File: config.mk
export PLATFORM = asap7
export DESIGN_NAME = sram_port_arbiter
export DESIGN_NICKNAME = d
export VERILOG_FILES = /design/src/rtl/sram_arb_pkg.sv /design/src/rtl/sram_port_arbiter_rr_arb2.sv /design/src/rtl/sram_port_arbiter.sv
export SDC_FILE = /design/constraint.sdc
export NUM_CORES = 1
export LEC_CHECK = 0
export ABC_AREA = 1
export BUFFER_PORTS_ARGS = -buffer_cell BUFx4_ASAP7_75t_R
export CAP_MARGIN = 10
export CORE_UTILIZATION = 53
export CORNER = BC
export DETAILED_ROUTE_END_ITERATION = 7
export GPL_ROUTABILITY_DRIVEN = 0
export PLACE_DENSITY_LB_ADDON = 0.08
export SLEW_MARGIN = 10
export SYNTH_ARGS = -nofsm -noshare
export SYNTH_HDL_FRONTEND = slang
export SYNTH_SLANG_ARGS = --single-unit
File: constraint.sdc
# times in ps, capacitances in fF
create_clock -name clk -period 424 [get_ports clk]
set_input_delay 42.4 -clock clk [delete_from_list [all_inputs] [get_ports clk]]
set_output_delay 42.4 -clock clk [all_outputs]
set_load 1 [all_outputs]
File: src/rtl/sram_arb_pkg.sv
// Shared definitions for the two-port SRAM arbiter: default geometry and the
// per-port response slot states.
package sram_arb_pkg;
   localparam int ADR_W_DEF  = 7;
   localparam int DATA_W_DEF = 32;

   typedef enum logic [1:0] {
      EMPTY = 2'd0,
      PEND  = 2'd1,
      HOLD  = 2'd2
   } slot_state_t;
endpackage

File: src/rtl/sram_port_arbiter_rr_arb2.sv
// Two-requester round-robin arbiter. Requester 0 is the data port, requester 1
// the fetch port; on a tie the requester not granted last wins.
module rr_arb2 (
   input  logic       clk,
   input  logic       rst,
   input  logic [1:0] req,
   output logic [1:0] gnt
);
   // Index of the requester granted most recently; resets to 1 so 0 wins first.
   logic last_reg;

   always_comb begin
      gnt = 2'b00;
      if (req[0] && (!req[1] || last_reg)) begin
         gnt[0] = 1'b1;
      end else if (req[1]) begin
         gnt[1] = 1'b1;
      end
   end

   always_ff @(posedge clk) begin
      if (rst) begin
         last_reg <= 1'b1;
      end else if (|gnt) begin
         last_reg <= gnt[1];
      end
   end
endmodule

File: src/rtl/sram_port_arbiter.sv
// Shares one single-port SRAM macro between a read-only fetch port and a
// read/write data port, with a one-deep response slot per port.
module sram_port_arbiter
   import sram_arb_pkg::*;
#(
   parameter int ADR_W  = ADR_W_DEF,
   parameter int DATA_W = DATA_W_DEF
) (
   input  logic                clk,
   input  logic                rst,
   input  logic                i_req_valid,
   output logic                i_req_ready,
   input  logic [ADR_W-1:0]    i_req_adr,
   output logic                i_rsp_valid,
   input  logic                i_rsp_ready,
   output logic [DATA_W-1:0]   i_rsp_data,
   input  logic                d_req_valid,
   output logic                d_req_ready,
   input  logic                d_req_we,
   input  logic [DATA_W/8-1:0] d_req_wem,
   input  logic [ADR_W-1:0]    d_req_adr,
   input  logic [DATA_W-1:0]   d_req_wdata,
   output logic                d_rsp_valid,
   input  logic                d_rsp_ready,
   output logic [DATA_W-1:0]   d_rsp_data,
   output logic                mem_me,
   output logic                mem_we,
   output logic                mem_oe,
   output logic [ADR_W-1:0]    mem_adr,
   output logic [DATA_W/8-1:0] mem_wem,
   output logic [DATA_W-1:0]   mem_d,
   input  logic [DATA_W-1:0]   mem_q
);
   // Port index 0 = data, 1 = fetch.
   logic [1:0]             req_valid_v;
   logic [1:0]             req_we_v;
   logic [1:0]             rsp_ready_v;
   logic [1:0]             rsp_valid_v;
   logic [1:0]             rsp_accept;
   logic [1:0]             elig;
   logic [1:0]             gnt;
   logic [1:0]             rd_xfer;
   logic [1:0][DATA_W-1:0] rsp_data_v;

   assign req_valid_v = {i_req_valid, d_req_valid};
   assign req_we_v    = {1'b0, d_req_we};
   assign rsp_ready_v = {i_rsp_ready, d_rsp_ready};

   genvar gi;
   generate
      for (gi = 0; gi < 2; gi++) begin : gen_slot
         slot_state_t       slot_reg;
         slot_state_t       slot_next;
         logic [DATA_W-1:0] hold_reg;
         logic              capture;

         assign rsp_valid_v[gi] = !rst && (slot_reg != EMPTY);
         assign rsp_accept[gi]  = rsp_valid_v[gi] && rsp_ready_v[gi];
         // A new read may issue only if its response will have somewhere to go.
         assign elig[gi]    = !rst && req_valid_v[gi] &&
                              (req_we_v[gi] || (slot_reg == EMPTY) || rsp_accept[gi]);
         assign rd_xfer[gi] = gnt[gi] && !req_we_v[gi];
         assign rsp_data_v[gi] = (slot_reg == HOLD) ? hold_reg : mem_q;

         always_comb begin
            slot_next = slot_reg;
            capture   = 1'b0;
            case (slot_reg)
               PEND: begin
                  if (rsp_ready_v[gi]) begin
                     slot_next = EMPTY;
                  end else begin
                     slot_next = HOLD;
                     capture   = 1'b1;
                  end
               end
               HOLD: begin
                  if (rsp_ready_v[gi]) slot_next = EMPTY;
               end
               default: slot_next = slot_reg;
            endcase
            if (rd_xfer[gi]) slot_next = PEND;
         end

         always_ff @(posedge clk) begin
            if (rst) begin
               slot_reg <= EMPTY;
               hold_reg <= '0;
            end else begin
               slot_reg <= slot_next;
               // Macro Q is only valid in the PEND cycle; park it before it moves.
               if (capture) hold_reg <= mem_q;
            end
         end
      end
   endgenerate

   rr_arb2 u_rr_arb2 (
      .clk (clk),
      .rst (rst),
      .req (elig),
      .gnt (gnt)
   );

   assign d_req_ready = gnt[0];
   assign i_req_ready = gnt[1];
   assign d_rsp_valid = rsp_valid_v[0];
   assign i_rsp_valid = rsp_valid_v[1];
   assign d_rsp_data  = rsp_data_v[0];
   assign i_rsp_data  = rsp_data_v[1];

   assign mem_me  = |gnt;
   assign mem_we  = gnt[0] && d_req_we;
   assign mem_oe  = 1'b1;
   assign mem_adr = gnt[1] ? i_req_adr : (gnt[0] ? d_req_adr : '0);
   assign mem_wem = gnt[0] ? d_req_wem : '0;
   assign mem_d   = d_req_wdata;
endmodule

File: asap7_excerpts/config.mk
# Some lines of asap7/config.mk
# A value set with ?= is a default, which the design's own settings replace.
export DONT_USE_CELLS          = *x1p*_ASAP7* *xp*_ASAP7*
export DONT_USE_CELLS          += SDF* ICG*
export IO_PLACER_H             ?= M4
export IO_PLACER_V             ?= M5
export MIN_ROUTING_LAYER       ?= M2
export MIN_CLK_ROUTING_LAYER   ?= M4
export MAX_ROUTING_LAYER       ?= M7
File: asap7_excerpts/tech.lef
# Some lines of asap7/lef/asap7_tech_1x_201209.lef
LAYER M1
  TYPE ROUTING ;
  DIRECTION VERTICAL ;
  PITCH 0.036 ;
  WIDTH 0.018 ;
END M1
LAYER M2
  TYPE ROUTING ;
  DIRECTION HORIZONTAL ;
  WIDTH 0.018 ;
  PITCH 0.045 0.036 ;
END M2
LAYER M3
  TYPE ROUTING ;
  DIRECTION VERTICAL ;
  PITCH 0.036 ;
  WIDTH 0.018 ;
END M3
LAYER M4
  TYPE ROUTING ;
  DIRECTION HORIZONTAL ;
  PITCH 0.048 ;
  WIDTH 0.024 ;
END M4
LAYER M5
  TYPE ROUTING ;
  DIRECTION VERTICAL ;
  PITCH 0.048 ;
  WIDTH 0.024 ;
END M5
LAYER M6
  TYPE ROUTING ;
  DIRECTION HORIZONTAL ;
  PITCH 0.064 ;
  WIDTH 0.032 ;
END M6
LAYER M7
  TYPE ROUTING ;
  DIRECTION VERTICAL ;
  PITCH 0.064 ;
  WIDTH 0.032 ;
  TYPE ROUTING ;
  DIRECTION VERTICAL ;
END M7
# Some lines of asap7/lef/asap7sc7p5t_28_R_1x_220121a.lef
SITE asap7sc7p5t
  CLASS CORE ;
  SIZE 0.054 BY 0.270 ;
END asap7sc7p5t
File: asap7_excerpts/setRC.tcl
# Some lines of asap7/setRC.tcl
# kohm/um and fF/um, for estimates until the routed wires are extracted.
set_layer_rc -layer M2 -resistance 4.62311E-02 -capacitance 1.84542E-01
set_layer_rc -layer M3 -resistance 3.63251E-02 -capacitance 1.53955E-01
set_layer_rc -layer M4 -resistance 2.03083E-02 -capacitance 1.89434E-01
set_layer_rc -layer M5 -resistance 1.93005E-02 -capacitance 1.71593E-01
set_layer_rc -layer M6 -resistance 1.18619E-02 -capacitance 1.76146E-01
set_layer_rc -layer M7 -resistance 1.25311E-02 -capacitance 1.47030E-01
set_wire_rc -signal -resistance 3.23151E-02 -capacitance 1.73323E-01
set_wire_rc -clock -resistance 5.13971E-02 -capacitance 1.44549E-01
File: asap7_excerpts/cells.lib
/* Excerpt of the cell library that the flow read, with its values unchanged. It holds, for a
   selection of cell families, the type with the most total area after synthesis of the first run.
   Some cells of the worst setup path after synthesis of the first run are included. Some of that
   path's arcs have their delay table, with only the index points near the path's slews and loads.
   Where several tables fit an arc's edges, the slowest sets its delay; tables that set no delay on
   this path are left out. All files have the units and conditions of the first. Other cells,
   attributes and tables are omitted. */
/* asap7/lib/NLDM/asap7sc7p5t_AO_RVT_FF_nldm_211120.lib.gz */
library (asap7sc7p5t_AO_RVT_FF_nldm_211120) {
  delay_model : table_lookup;
  capacitive_load_unit (1,ff);
  leakage_power_unit : "1pW";
  time_unit : "1ps";
  voltage_unit : "1V";
  nom_temperature : 0;
  nom_voltage : 0.77;
  operating_conditions (PVT_0P77V_0C) {
    process : 1;
    temperature : 0;
    voltage : 0.77;
  }
  lu_table_template (delay_template_7x7_x1) {
    variable_1 : input_net_transition;
    variable_2 : total_output_net_capacitance;
  }
  cell (AOI21x1_ASAP7_75t_R) {
    area : 0.11664;
    leakage_power () {
      value : 80.7926;
    }
    pin (Y) {
      direction : output;
      function : "(!A1 * !B) + (!A2 * !B)";
      timing () {
        related_pin : "B";
        timing_sense : negative_unate;
        timing_type : combinational;
        when : "(A1 * !A2)";
        cell_fall (delay_template_7x7_x1) {
          index_1 ("5, 10, 20");
          index_2 ("5.76, 11.52");
          values ( \
            "14.3432, 24.3733", \
            "15.9704, 26.0171", \
            "19.081, 29.1646" \
          );
        }
      }
    }
    pin (A1) {
      direction : input;
      capacitance : 1.23979;
    }
    pin (A2) {
      direction : input;
      capacitance : 1.08977;
    }
    pin (B) {
      direction : input;
      capacitance : 1.24162;
    }
  }
}
/* asap7/lib/NLDM/asap7sc7p5t_INVBUF_RVT_FF_nldm_220122.lib.gz */
library (asap7sc7p5t_INVBUF_RVT_FF_nldm_211120) {
  lu_table_template (delay_template_7x7_x1) {
    variable_1 : input_net_transition;
    variable_2 : total_output_net_capacitance;
  }
  cell (BUFx3_ASAP7_75t_R) {
    area : 0.08748;
    pin (Y) {
      direction : output;
      function : "A";
      timing () {
        related_pin : "A";
        timing_sense : positive_unate;
        timing_type : combinational;
        cell_fall (delay_template_7x7_x1) {
          index_1 ("10, 20, 40");
          index_2 ("5.76, 11.52");
          values ( \
            "18.1104, 22.91", \
            "21.196, 26.0084", \
            "26.0286, 30.9357" \
          );
        }
      }
    }
    pin (A) {
      direction : input;
      capacitance : 0.693513;
    }
  }
  cell (BUFx6f_ASAP7_75t_R) {
    area : 0.1458;
    pin (Y) {
      direction : output;
      function : "A";
      timing () {
        related_pin : "A";
        timing_sense : positive_unate;
        timing_type : combinational;
        cell_rise (delay_template_7x7_x1) {
          index_1 ("5, 10");
          index_2 ("2.88, 5.76");
          values ( \
            "11.1796, 12.8783", \
            "12.7552, 14.4453" \
          );
        }
      }
    }
    pin (A) {
      direction : input;
      capacitance : 1.33316;
    }
  }
  cell (INVx4_ASAP7_75t_R) {
    area : 0.08748;
    pin (Y) {
      direction : output;
      function : "!A";
      timing () {
        related_pin : "A";
        timing_sense : negative_unate;
        timing_type : combinational;
        cell_fall (delay_template_7x7_x1) {
          index_1 ("5, 10");
          index_2 ("5.76, 11.52");
          values ( \
            "6.31053, 9.6692", \
            "7.83062, 11.2904" \
          );
        }
      }
    }
    pin (A) {
      direction : input;
      capacitance : 2.5933;
    }
  }
}
/* asap7/lib/NLDM/asap7sc7p5t_OA_RVT_FF_nldm_211120.lib.gz */
library (asap7sc7p5t_OA_RVT_FF_nldm_211120) {
  lu_table_template (delay_template_7x7_x1) {
    variable_1 : input_net_transition;
    variable_2 : total_output_net_capacitance;
  }
  cell (OA21x2_ASAP7_75t_R) {
    area : 0.10206;
    leakage_power () {
      value : 118.393;
    }
    pin (Y) {
      direction : output;
      function : "(A1 * B) + (A2 * B)";
    }
    pin (A1) {
      direction : input;
      capacitance : 0.618357;
    }
    pin (A2) {
      direction : input;
      capacitance : 0.64849;
    }
    pin (B) {
      direction : input;
      capacitance : 0.636321;
    }
  }
  cell (OAI21x1_ASAP7_75t_R) {
    area : 0.11664;
    pin (Y) {
      direction : output;
      function : "(!A1 * !A2) + (!B)";
      timing () {
        related_pin : "B";
        timing_sense : negative_unate;
        timing_type : combinational;
        when : "(!A1 * A2)";
        cell_fall (delay_template_7x7_x1) {
          index_1 ("20, 40, 80");
          index_2 ("0.72, 1.44, 2.88");
          values ( \
            "9.66994, 11.7389, 15.2334", \
            "12.1052, 14.8063, 19.3571", \
            "15.1958, 18.5703, 24.6103" \
          );
        }
      }
    }
    pin (A1) {
      direction : input;
      capacitance : 1.23921;
    }
    pin (A2) {
      direction : input;
      capacitance : 1.07892;
    }
    pin (B) {
      direction : input;
      capacitance : 1.37889;
    }
  }
}
/* asap7/lib/NLDM/asap7sc7p5t_SIMPLE_RVT_FF_nldm_211120.lib.gz */
library (asap7sc7p5t_SIMPLE_RVT_FF_nldm_250407) {
  lu_table_template (delay_template_7x7) {
    variable_1 : input_net_transition;
    variable_2 : total_output_net_capacitance;
  }
  cell (NAND2x1_ASAP7_75t_R) {
    area : 0.08748;
    pin (Y) {
      direction : output;
      function : "(!A) + (!B)";
      timing () {
        related_pin : "B";
        timing_sense : negative_unate;
        timing_type : combinational;
        cell_rise (delay_template_7x7) {
          index_1 ("10, 20");
          index_2 ("0.72, 1.44");
          values ( \
            "7.80387, 9.91639", \
            "10.0462, 12.84" \
          );
        }
      }
    }
    pin (A) {
      direction : input;
      capacitance : 1.07898;
    }
    pin (B) {
      direction : input;
      capacitance : 1.08055;
    }
  }
  cell (NAND3x1_ASAP7_75t_R) {
    area : 0.16038;
    pin (Y) {
      direction : output;
      function : "(!A) + (!B) + (!C)";
      timing () {
        related_pin : "C";
        timing_sense : negative_unate;
        timing_type : combinational;
        cell_rise (delay_template_7x7) {
          index_1 ("10, 20, 40, 80");
          index_2 ("0.72, 1.44");
          values ( \
            "12.5021, 14.5585", \
            "15.8824, 17.9823", \
            "21.3146, 23.981", \
            "29.3303, 32.8168" \
          );
        }
      }
    }
    pin (A) {
      direction : input;
      capacitance : 1.42068;
    }
    pin (B) {
      direction : input;
      capacitance : 1.38196;
    }
    pin (C) {
      direction : input;
      capacitance : 1.33341;
    }
  }
}
/* asap7/lib/NLDM/asap7sc7p5t_SEQ_RVT_FF_nldm_220123.lib */
library (asap7sc7p5t_SEQ_RVT_FF_nldm_220123) {
  cell (DFFHQNx1_ASAP7_75t_R) {
    area : 0.2916;
    leakage_power () {
      value : 150.698;
    }
    pin (QN) {
      direction : output;
      function : "IQN";
    }
    pin (CLK) {
      direction : input;
      capacitance : 0.52201;
    }
    pin (D) {
      direction : input;
      capacitance : 0.62135;
    }
    ff (IQN,IQNN) {
      clocked_on : "CLK";
      next_state : "!D";
    }
  }
}
; Cells and area after synthesis of the first run, for the excerpt's cell types
[synth_cell_usage]
columns = cell_type, count, total_area_um2
row1 = DFFHQNx1, 69, 20.120
row2 = AOI21x1, 69, 8.048
row3 = OA21x2, 68, 6.940
row4 = NAND3x1, 8, 1.283
row5 = OAI21x1, 7, 0.816
row6 = BUFx3, 9, 0.787
row7 = NAND2x1, 6, 0.525
row8 = INVx4, 2, 0.175
row9 = BUFx6f, 1, 0.146
row10 = types not in the excerpt (15), 223, 18.517
row11 = total, 462, 57.358

; Worst setup path after synthesis of the first run, arc by arc
; OpenSTA, ideal clock, no wires.
[synth_launch]
kind = input-to-output
input_arrival_ps = 42.4
[synth_arcs]
columns = cell_type, arc, edges, input_transition_ps, load_cap_fF, arc_delay_ps
row1 = BUFx6f, A to Y, rise to rise, 0.0, 4.67, 10.7
row2 = INVx4, A to Y, rise to fall, 8.0, 6.81, 7.8
row3 = NAND2x1, B to Y, fall to rise, 10.4, 1.24, 9.4
row4 = AOI21x1, B to Y, rise to fall, 11.7, 6.08, 17.1
row5 = BUFx3, A to Y, fall to fall, 32.8, 10.24, 28.1
row6 = NAND3x1, C to Y, fall to rise, 20.5, 1.38, 17.9
row7 = OAI21x1, B to Y, rise to fall, 20.3, 1.00, 10.5
[synth_capture]
t_arrival_ps = 144.0
required_ps = 381.6
path_slack_ps = 237.6

==> results of run 1 <==
-- cell usage after synthesis (all sizes together) --
library cell	number	area, µm²
TIEHI	1	0.0437
AND2	3	0.321
AOI21	69	8.05
OR3	1	0.0875
NAND3	8	1.28
AND3	5	0.437
INV	19	0.933
NAND2	10	1.11
OA21	68	6.94
OAI21	7	0.816
BUF	69	5.53
DFFHQN	69	20.1
AO21	65	5.69
NOR2	68	6.01
-- area by class of cell --
type	count	area, µm²
repair buffers	140	14.3
inverters	19	0.933
clock buffers	12	1.33
fillers	616	36.4
multi-input cells	304	30.7
well taps	76	2.22
clock inverters	4	0.321
tie cells	1	0.0437
flip-flops and latches	69	20.1
-- power by group through the flow --
stage / sequential [mW] / clock [mW] / combinational [mW]
after CTS: 0.261 / 0.174 / 0.113
after global placement: 0.271 / 0 / 0.112
final: 0.261 / 0.171 / 0.112
after detailed placement: 0.271 / 0 / 0.112
after global routing: 0.262 / 0.181 / 0.117
after floorplan: 0.270 / 0 / 0.0641
-- routing by layer --
| layer | track usage, % | part of all wire [%] | vias up |
|---|---|---|---|
| M7 | 0 | 0 | - |
| M6 | 0.0413 | 0 | 0 |
| M5 | 4.93 | 8.7 | 2 |
| M4 | 4.11 | 11 | 146 |
| M3 | 16.5 | 44 | 233 |
| M2 | 19.3 | 37 | 2158 |
| M1 | - | - | 1686 |
-- kinds of logic after synthesis --
group | Yosys count
AO/OA/AOI/OAI | 209
buffers and inverters | 88
flip-flops | 69
other | 1
AND/OR/NAND/NOR | 95
-- worst max-delay path by stage --
stage	start	to	depth (start not counted)
2_1_floorplan	rst	mem_adr[0]	7
3_3_place_gp	rst	mem_adr[1]	8
3_5_place_dp	rst	mem_adr[5]	8
4_1_cts	gen_slot[0].slot_reg[1]	d_rsp_data[6]	6
5_1_grt	gen_slot[0].slot_reg[1]	d_rsp_data[6]	6
6_report	gen_slot[0].slot_reg[1]	d_rsp_data[14]	6
==> flow_summary_export.csv, run 1 <==
group,metric,value,unit
status,status,"finished, final reports clean",
critical_path,cp_max_fo,43,
sta,hold_viol,0,
layout,design_area,70.0,µm²
worst_hold_path,hold_path_class,"input port to flop",
sta,setup_viol,0,
synthesis,synth_comb_area_leader,"compound AO/OA/AOI/OAI gates",
global_routing,grt_max_degree,65,
floorplanning,die_w,12.4,µm
synthesis,avgSynthCellArea,0.124,µm²
layout,layout-drive-gt1-share,43.0,%
synthesis,syn-instance-count,462,
sta,tns,0,ps
sta,fin_crit,335,ps
sta,tightest_slew,240,ps
place,pre_cts_ws,135,ps
sta,fin_ws,88.7,ps
clock_tree,clock_latency,46,ps
critical_path,reg2reg_depth,4,
worst_hold_path,holdPathStages,2,
critical_path,worst_r2r_endpoint,"gen_slot[1].hold_reg[14]",
power_and_ir_drop,pwr_density_cell,7770,nW/µm²
critical_path,endpoint_kind,"output port",
power_and_ir_drop,internal_power,0.397,mW
global_routing,grt_pass1_vias,4171,
critical_path,worst-path-buf-inv,3,
power_and_ir_drop,comb_power_share,20.5,%
place,hpwl,803,µm
clock_tree,cts.hold.buffers_added,0,
clock_tree,cts_buffer_depth,2,
critical_path,r2r_start,"gen_slot[1].slot_reg[1]",
global_routing,gr-usage-all-layers,9.06,%
power_and_ir_drop,p_leak,41.2,nW
sta,max_slew_margin,24.9,%
place,place_inst,609,
power_and_ir_drop,swShare,27.0,%
synthesis,synth_compound_area_share,37.5,%
critical_path,critical_path_class,"flop to output port",
critical_path,crit_arrival,293,ps
sta,rsz0062_at_grt,"no",
clock_tree,cts_setup_buffers,0,
drt,drtAntennaViolNets,0,
power_and_ir_drop,switchingPower,0.147,mW
power_and_ir_drop,pwr-share-clk,31.5,%
clock_tree,cts-root-buf,"BUFx2",
floorplanning,core_area,106,µm²
floorplanning,initial_core_util,53.9,%
critical_path,cp_top_family,"buffers and inverters",
synthesis,synth_warnings,1,
synthesis,yosys.area_share.adder,0,%
drt,drt-initial-drc-count,104,
clock_tree,cts_tree,"done",
place,placed_area,68.4,µm²
floorplanning,dieArea,154,µm²
power_and_ir_drop,seqPwrFrac,48.0,%
critical_path,cp_data_required_time,382,ps
sta,fmax,2.98,GHz
layout,fin_nets,633,
drt,m4_length,118,µm
critical_path,cp_cell_sequence,"INVx1, NAND2x2, BUFx3, NOR2x1, AO21x1, BUFx4",
critical_path,cp-start-kind,"flop",
synthesis,synth_area,57.4,µm²
drt,vias,4225,
power_and_ir_drop,power,0.544,mW
drt,wl_m3,491,µm
floorplanning,die_h,12.4,µm
layout,largest_register_ffs,64,
clock_tree,post_cts_resized,0,
floorplanning,fp-row-count,38,
drt,wl_per_cell,1.79,µm
drt,drc,0,
critical_path,slowest_stage,"NAND2x2",
global_routing,grt_first_pass_wirelength,1840,µm
clock_tree,clk_pin_slew_worst_paths,29,ps
drt,drt-vias-per-instance,6.76,
layout,fin_util,65.8,%
place,io_buffers,137,
power_and_ir_drop,peakVddDrop,3.59,mV
run,drv_cap,0,
critical_path,ff2ff_setup_slack,178,ps
clock_tree,cts_made_buffers,9,
worst_hold_path,hp-start,"mem_q[27]",
drt,wl,1120,µm
synthesis,yosys_register_bits,69,
floorplanning,boundaryPins,203,
worst_hold_path,min_to,"gen_slot[1].hold_reg[27]",
sta,final_max_slew_viol_count,0,
synthesis,ys_seq_area_share,35.1,%
sta,timing.hold.ws,14.4,ps
critical_path,slowest_delay,59,ps
layout,final_cells,625,
synthesis,synth_xor_area_share,0,%
drt,wl_m2,410,µm
synthesis,synth.distinct_cells,24,
clock_tree,htree_levels,3,
global_routing,overflow,0,
layout,final_cell_mix,"137 x BUFx4, 69 x AOI21x1, 69 x DFFHQNx1",
layout,diodes,0,
drt,drt_first_pass_iters,2,
sta,clock_skew,3.42,ps
synthesis,syn-num-nets,551,
sta,finalCritPeriodShare,79.1,%
layout,final_common_cell,"BUFx4",
clock_tree,cts.sinks,69,
layout,layout-area-overhead-vs-synth,22.1,%
synthesis,yosys.area_share.simple,16.1,%
(Power assumes the default switching activity.)
==> inputs of run 2 (changes only) <==
--- a/config.mk
+++ b/config.mk
@@ -8,7 +8,7 @@
 export ABC_AREA = 1
 export BUFFER_PORTS_ARGS = -buffer_cell BUFx4_ASAP7_75t_R
 export CAP_MARGIN = 10
-export CORE_UTILIZATION = 53
+export CORE_UTILIZATION = 49
 export CORNER = BC
 export DETAILED_ROUTE_END_ITERATION = 7
 export GPL_ROUTABILITY_DRIVEN = 0
==> constraint.sdc (replaced) <==
# times in ps, capacitances in fF
create_clock -name clk -period 330 [get_ports clk]
set_input_delay 33 -clock clk [delete_from_list [all_inputs] [get_ports clk]]
set_output_delay 33 -clock clk [all_outputs]
set_load 1 [all_outputs]
==> flow_summary_export.csv, run 2 (synthesis results as in run 1) <==
group,metric,value,unit
clock_tree,cts-root-buf,"BUFx4",
floorplanning,fp-row-count,39,
clock_tree,clk_pin_slew_worst_paths,19,ps
sta,finalCritPeriodShare,88.3,%
sta,tns,0,ps
global_routing,grt_max_degree,67,
power_and_ir_drop,p_leak,42.8,nW
floorplanning,dieArea,164,µm²
floorplanning,initial_core_util,50.7,%
critical_path,ff2ff_setup_slack,101,ps
layout,final_common_cell,"BUFx4",
drt,wl_m3,491,µm
drt,drt-vias-per-instance,6.72,
sta,fin_crit,291,ps
drt,wl_m2,426,µm
critical_path,cp-start-kind,"flop",
place,hpwl,854,µm
drt,drt-initial-drc-count,91,
floorplanning,boundaryPins,203,
drt,wl,1140,µm
run,drv_cap,0,
drt,drt_first_pass_iters,2,
critical_path,critical_path_class,"flop to output port",
layout,layout-drive-gt1-share,43.3,%
floorplanning,die_w,12.8,µm
sta,clock_skew,3.44,ps
place,place_inst,614,
clock_tree,cts_made_buffers,9,
floorplanning,die_h,12.8,µm
critical_path,crit_end,"d_rsp_data[0]",
critical_path,cp_max_fo,52,
clock_tree,cts_setup_buffers,0,
sta,tightest_slew,186,ps
global_routing,grt_pass1_vias,4042,
clock_tree,cts_buffer_depth,2,
clock_tree,cts.sinks,69,
clock_tree,cts.hold.buffers_added,0,
critical_path,setup.worst_path.start,"gen_slot[0].slot_reg[1]",
worst_hold_path,hold_path_class,"input port to flop",
critical_path,worst_r2r_endpoint,"gen_slot[0].hold_reg[23]",
critical_path,cp_data_required_time,297,ps
layout,final_cell_mix,"146 x BUFx4, 69 x AOI21x1, 69 x DFFHQNx1",
sta,final_max_slew_viol_count,0,
layout,fin_nets,636,
drt,wl_per_cell,1.81,µm
global_routing,overflow,0,
drt,m4_length,115,µm
critical_path,reg2reg_depth,6,
power_and_ir_drop,pwr_density_cell,10700,nW/µm²
critical_path,r2r_start,"gen_slot[0].slot_reg[0]",
global_routing,grt_first_pass_wirelength,1890,µm
power_and_ir_drop,peakVddDrop,6.82,mV
sta,rsz0062_at_grt,"no",
layout,final_cells,630,
drt,drtAntennaViolNets,0,
drt,drc,0,
clock_tree,cts_tree,"done",
sta,hold_viol,0,
worst_hold_path,hp-start,"mem_q[27]",
sta,fmax,3.43,GHz
clock_tree,clock_latency,47,ps
critical_path,endpoint_kind,"output port",
floorplanning,core_area,113,µm²
status,status,"finished, final reports clean",
critical_path,crit_arrival,258,ps
sta,max_slew_margin,41.8,%
clock_tree,post_cts_resized,0,
layout,layout-area-overhead-vs-synth,24.4,%
global_routing,gr-usage-all-layers,8.58,%
layout,diodes,0,
drt,vias,4233,
sta,setup_viol,0,
layout,largest_register_ffs,64,
place,io_buffers,137,
clock_tree,htree_levels,3,
## run 2: worst min-delay path by stage
stage,depth (start not counted),slack (ps),endpoint
after CTS,2,5,gen_slot[1].hold_reg[27]
after floorplan,1,39,gen_slot[0].hold_reg[0]
after global routing,2,3,gen_slot[1].hold_reg[27]
after global placement,2,49,gen_slot[1].hold_reg[31]
after detailed placement,2,50,gen_slot[0].hold_reg[7]
final,2,6,gen_slot[1].hold_reg[27]
## run 2: final cells by class
cell class                      instances  area [µm²]
Clock buffer                           12        1.82
Clock inverter                          4       0.598
Fill cell                             633        41.8
Inverter                               19       0.933
Multi-Input combinational cell        304        30.7
Sequential cell                        69        20.1
Tap cell                               78        2.27
Tie cell                                1      0.0437
Timing Repair Buffer                  143        14.8
## run 2: worst max-delay path, cell delays in order, from the launching register on
cell      delay, ps
DFFHQNx1         46
INVx1            19
NAND2x2          29
BUFx6f           31
NOR2x1           16
AO21x1           18
BUFx4            19
## run 2: power by group
group | switching [mW] | leakage [nW] | internal (mW) | total [mW]
Combinational | 0.0584 | 29.6 | 0.0851 | 0.144
Sequential | 0.00889 | 11.3 | 0.327 | 0.336
Clock | 0.128 | 1.90 | 0.155 | 0.284
## run 2: per-layer routing
layer / share of wire (%) / GRT usage, %
M2: 37 / 18.3
M3: 43 / 15.0
M4: 10 / 4.44
M5: 9.1 / 4.77
M6: 0.18 / 0.269
M7: 0 / 0
## run 2: per-stage QoR
stage	worst slack (ps)	util, %	hold WS (ps)	total power [mW]	cell area (µm²)
floorplan	155	-	38.6	0.430	57.4
global placement	102	60.9	49.4	0.492	68.9
detailed placement	98.7	60.9	49.7	0.493	68.9
CTS	56.8	63.0	5.20	0.768	71.3
global route	32.4	63.0	2.77	0.783	71.3
finish	38.7	63.0	6.16	0.763	71.3
==> inputs of run 3 (changes only) <==
--- a/config.mk
+++ b/config.mk
@@ -6,11 +6,11 @@
 export NUM_CORES = 1
 export LEC_CHECK = 0
 export ABC_AREA = 1
-export BUFFER_PORTS_ARGS = -buffer_cell BUFx4_ASAP7_75t_R
 export CAP_MARGIN = 10
-export CORE_UTILIZATION = 49
+export CORE_UTILIZATION = 60
 export CORNER = BC
 export DETAILED_ROUTE_END_ITERATION = 7
+export DONT_BUFFER_PORTS = 1
 export GPL_ROUTABILITY_DRIVEN = 0
 export PLACE_DENSITY_LB_ADDON = 0.08
 export SLEW_MARGIN = 10
==> flow_summary_export.csv, run 3 (synthesis results as in run 1) <==
group,metric,value,unit
status,status,"finished, final reports clean",
global_routing,grt_pass1_vias,3837,
floorplanning,core_area,91.9,µm²
clock_tree,cts_buffer_depth,2,
clock_tree,clock_latency,46,ps
critical_path,cp_data_required_time,297,ps
global_routing,use_m2,19.9,%
worst_hold_path,min_to,"gen_slot[1].slot_reg[1]",
drt,wl_per_cell,2.04,µm
worst_hold_path,hold_path_class,"input port to flop",
drt,drtAntennaViolNets,0,
sta,fin_ws,65.7,ps
critical_path,cp-start-kind,"flop",
power_and_ir_drop,swShare,25.2,%
drt,vias,4063,
layout,largest_register_ffs,64,
global_routing,grt_max_degree,65,
global_routing,gr-usage-all-layers,9.83,%
layout,fin_util,69.0,%
layout,layout-drive-gt1-share,37.9,%
drt,drt-vias-per-instance,7.08,
critical_path,ff2ff_setup_slack,97,ps
floorplanning,fp-row-count,35,
critical_path,endpoint_kind,"output port",
power_and_ir_drop,switchingPower,0.178,mW
global_routing,grt_first_pass_wirelength,1770,µm
power_and_ir_drop,pwr_density_cell,11200,nW/µm²
critical_path,crit_arrival,231,ps
floorplanning,die_h,11.8,µm
power_and_ir_drop,pwr-share-clk,38.9,%
drt,drt_first_pass_iters,3,
drt,drc,0,
worst_hold_path,holdPathStages,3,
drt,drt-initial-drc-count,34,
floorplanning,initial_core_util,62.4,%
clock_tree,cts_made_buffers,9,
sta,fin_crit,264,ps
floorplanning,die_w,11.8,µm
drt,wl_m2,400,µm
critical_path,cp_max_fo,30,
layout,final_common_cell,"BUFx2",
layout,fin_nets,588,
global_routing,busiest_layer,"M2",
power_and_ir_drop,comb_power_share,13.7,%
sta,rsz0062_at_grt,"no",
worst_hold_path,hp-start,"i_rsp_ready",
sta,setup_viol,0,
sta,tightest_slew,124,ps
drt,wl_m3,510,µm
sta,final_max_slew_viol_count,0,
drt,wl,1170,µm
clock_tree,clk_pin_slew_worst_paths,27,ps
place,io_buffers,0,
layout,final_cell_mix,"97 x BUFx2, 69 x AOI21x1, 69 x DFFHQNx1",
critical_path,worst_r2r_endpoint,"gen_slot[0].hold_reg[16]",
power_and_ir_drop,p_leak,36.5,nW
place,hpwl,766,µm
layout,diodes,0,
power_and_ir_drop,seqPwrFrac,47.4,%
clock_tree,cts_tree,"done",
sta,finalCritPeriodShare,80.1,%
global_routing,grtUsagem3,18.1,%
power_and_ir_drop,peakVddDrop,4.06,mV
power_and_ir_drop,internal_power,0.530,mW
critical_path,reg2reg_depth,7,
sta,hold_viol,0,
global_routing,overflow,0,
layout,layout-area-overhead-vs-synth,10.4,%
critical_path,critical_path_class,"flop to output port",
sta,max_slew_margin,61.3,%
global_routing,grt_use_m4,6.14,%
place,pre_cts_ws,110,ps
floorplanning,dieArea,139,µm²
sta,timing.hold.ws,7.13,ps
drt,m4_length,164,µm
clock_tree,cts.sinks,69,
layout,fill_cells,504,
sta,tns,0,ps
clock_tree,htree_levels,3,
sta,clock_skew,3.97,ps
clock_tree,cts-root-buf,"BUFx2",
floorplanning,boundaryPins,203,
critical_path,r2r_start,"gen_slot[0].slot_reg[0]",
run,drv_cap,0,
sta,fmax,3.78,GHz
[run 3: cell types whose count changed in the layout (fill, tap and decap cells not counted), sizes merged]
cell     change
BUF         -46
CKINVDC      -1
INV          -1
[run 3: what timing repair did]
action | in CTS | in global routing
hold buffers | 69 | 20
endpoints found under the hold margin | 66 | 31
setup buffers | 0 | 0
[run 3: worst max-delay path: stages, from the launching register on]
cell and delay (ps):
DFFHQNx1 47, INVx1 19, NAND2x2 31, BUFx3 43, NOR2x1 13, AO21x1 21
[run 3: how the worst max path moves through the flow]
stage | startpoint | end | slack, ps
floorplan | gen_slot[1].slot_reg[1] | i_rsp_data[10] | 155
global placement | gen_slot[0].slot_reg[0] | gen_slot[0].hold_reg[19] | 114
detailed placement | gen_slot[0].slot_reg[0] | gen_slot[0].hold_reg[25] | 110
CTS | gen_slot[0].slot_reg[1] | d_rsp_data[7] | 68
global route | gen_slot[0].slot_reg[1] | d_rsp_data[11] | 52
finish | gen_slot[0].slot_reg[1] | d_rsp_data[13] | 66
[run 3: final cells by class]
type	instances	area, µm²	share of cell area [%]
tie	1	0.0437	0.0690
sequential	69	20.1	31.8
tap	70	2.04	3.22
clock buffer	14	2.00	3.15
timing repair buffer	95	7.29	11.5
inverter	19	0.933	1.47
clock inverter	2	0.175	0.276
multi-input combinational	304	30.7	48.5
[run 3: power groups by stage]
stage	Clock [mW]	Sequential [mW]	Combinational (mW)
after global routing	0.288	0.337	0.102
final	0.276	0.336	0.0973
after CTS	0.277	0.336	0.0924
after detailed placement	0	0.349	0.0646
after global placement	0	0.348	0.0639
after floorplan	0	0.347	0.0823
[run 3: through the flow]
| step | power, mW | area (µm²) | std cells |
|---|---|---|---|
| 2_1_floorplan | 0.430 | 57.4 | 462 |
| 3_3_place_gp | 0.412 | 54.6 | 469 |
| 3_5_place_dp | 0.413 | 54.6 | 469 |
| 4_1_cts | 0.706 | 61.9 | 554 |
| 5_1_grt | 0.726 | 63.4 | 574 |
| 6_report | 0.709 | 63.4 | 574 |
[run 3: routing by layer]
layer,vias to the layer above,share of wire [%]
M5,6,8.2
M4,147,14
M2,2036,34
M6,0,0
M1,1596,-
M7,-,0
M3,278,43
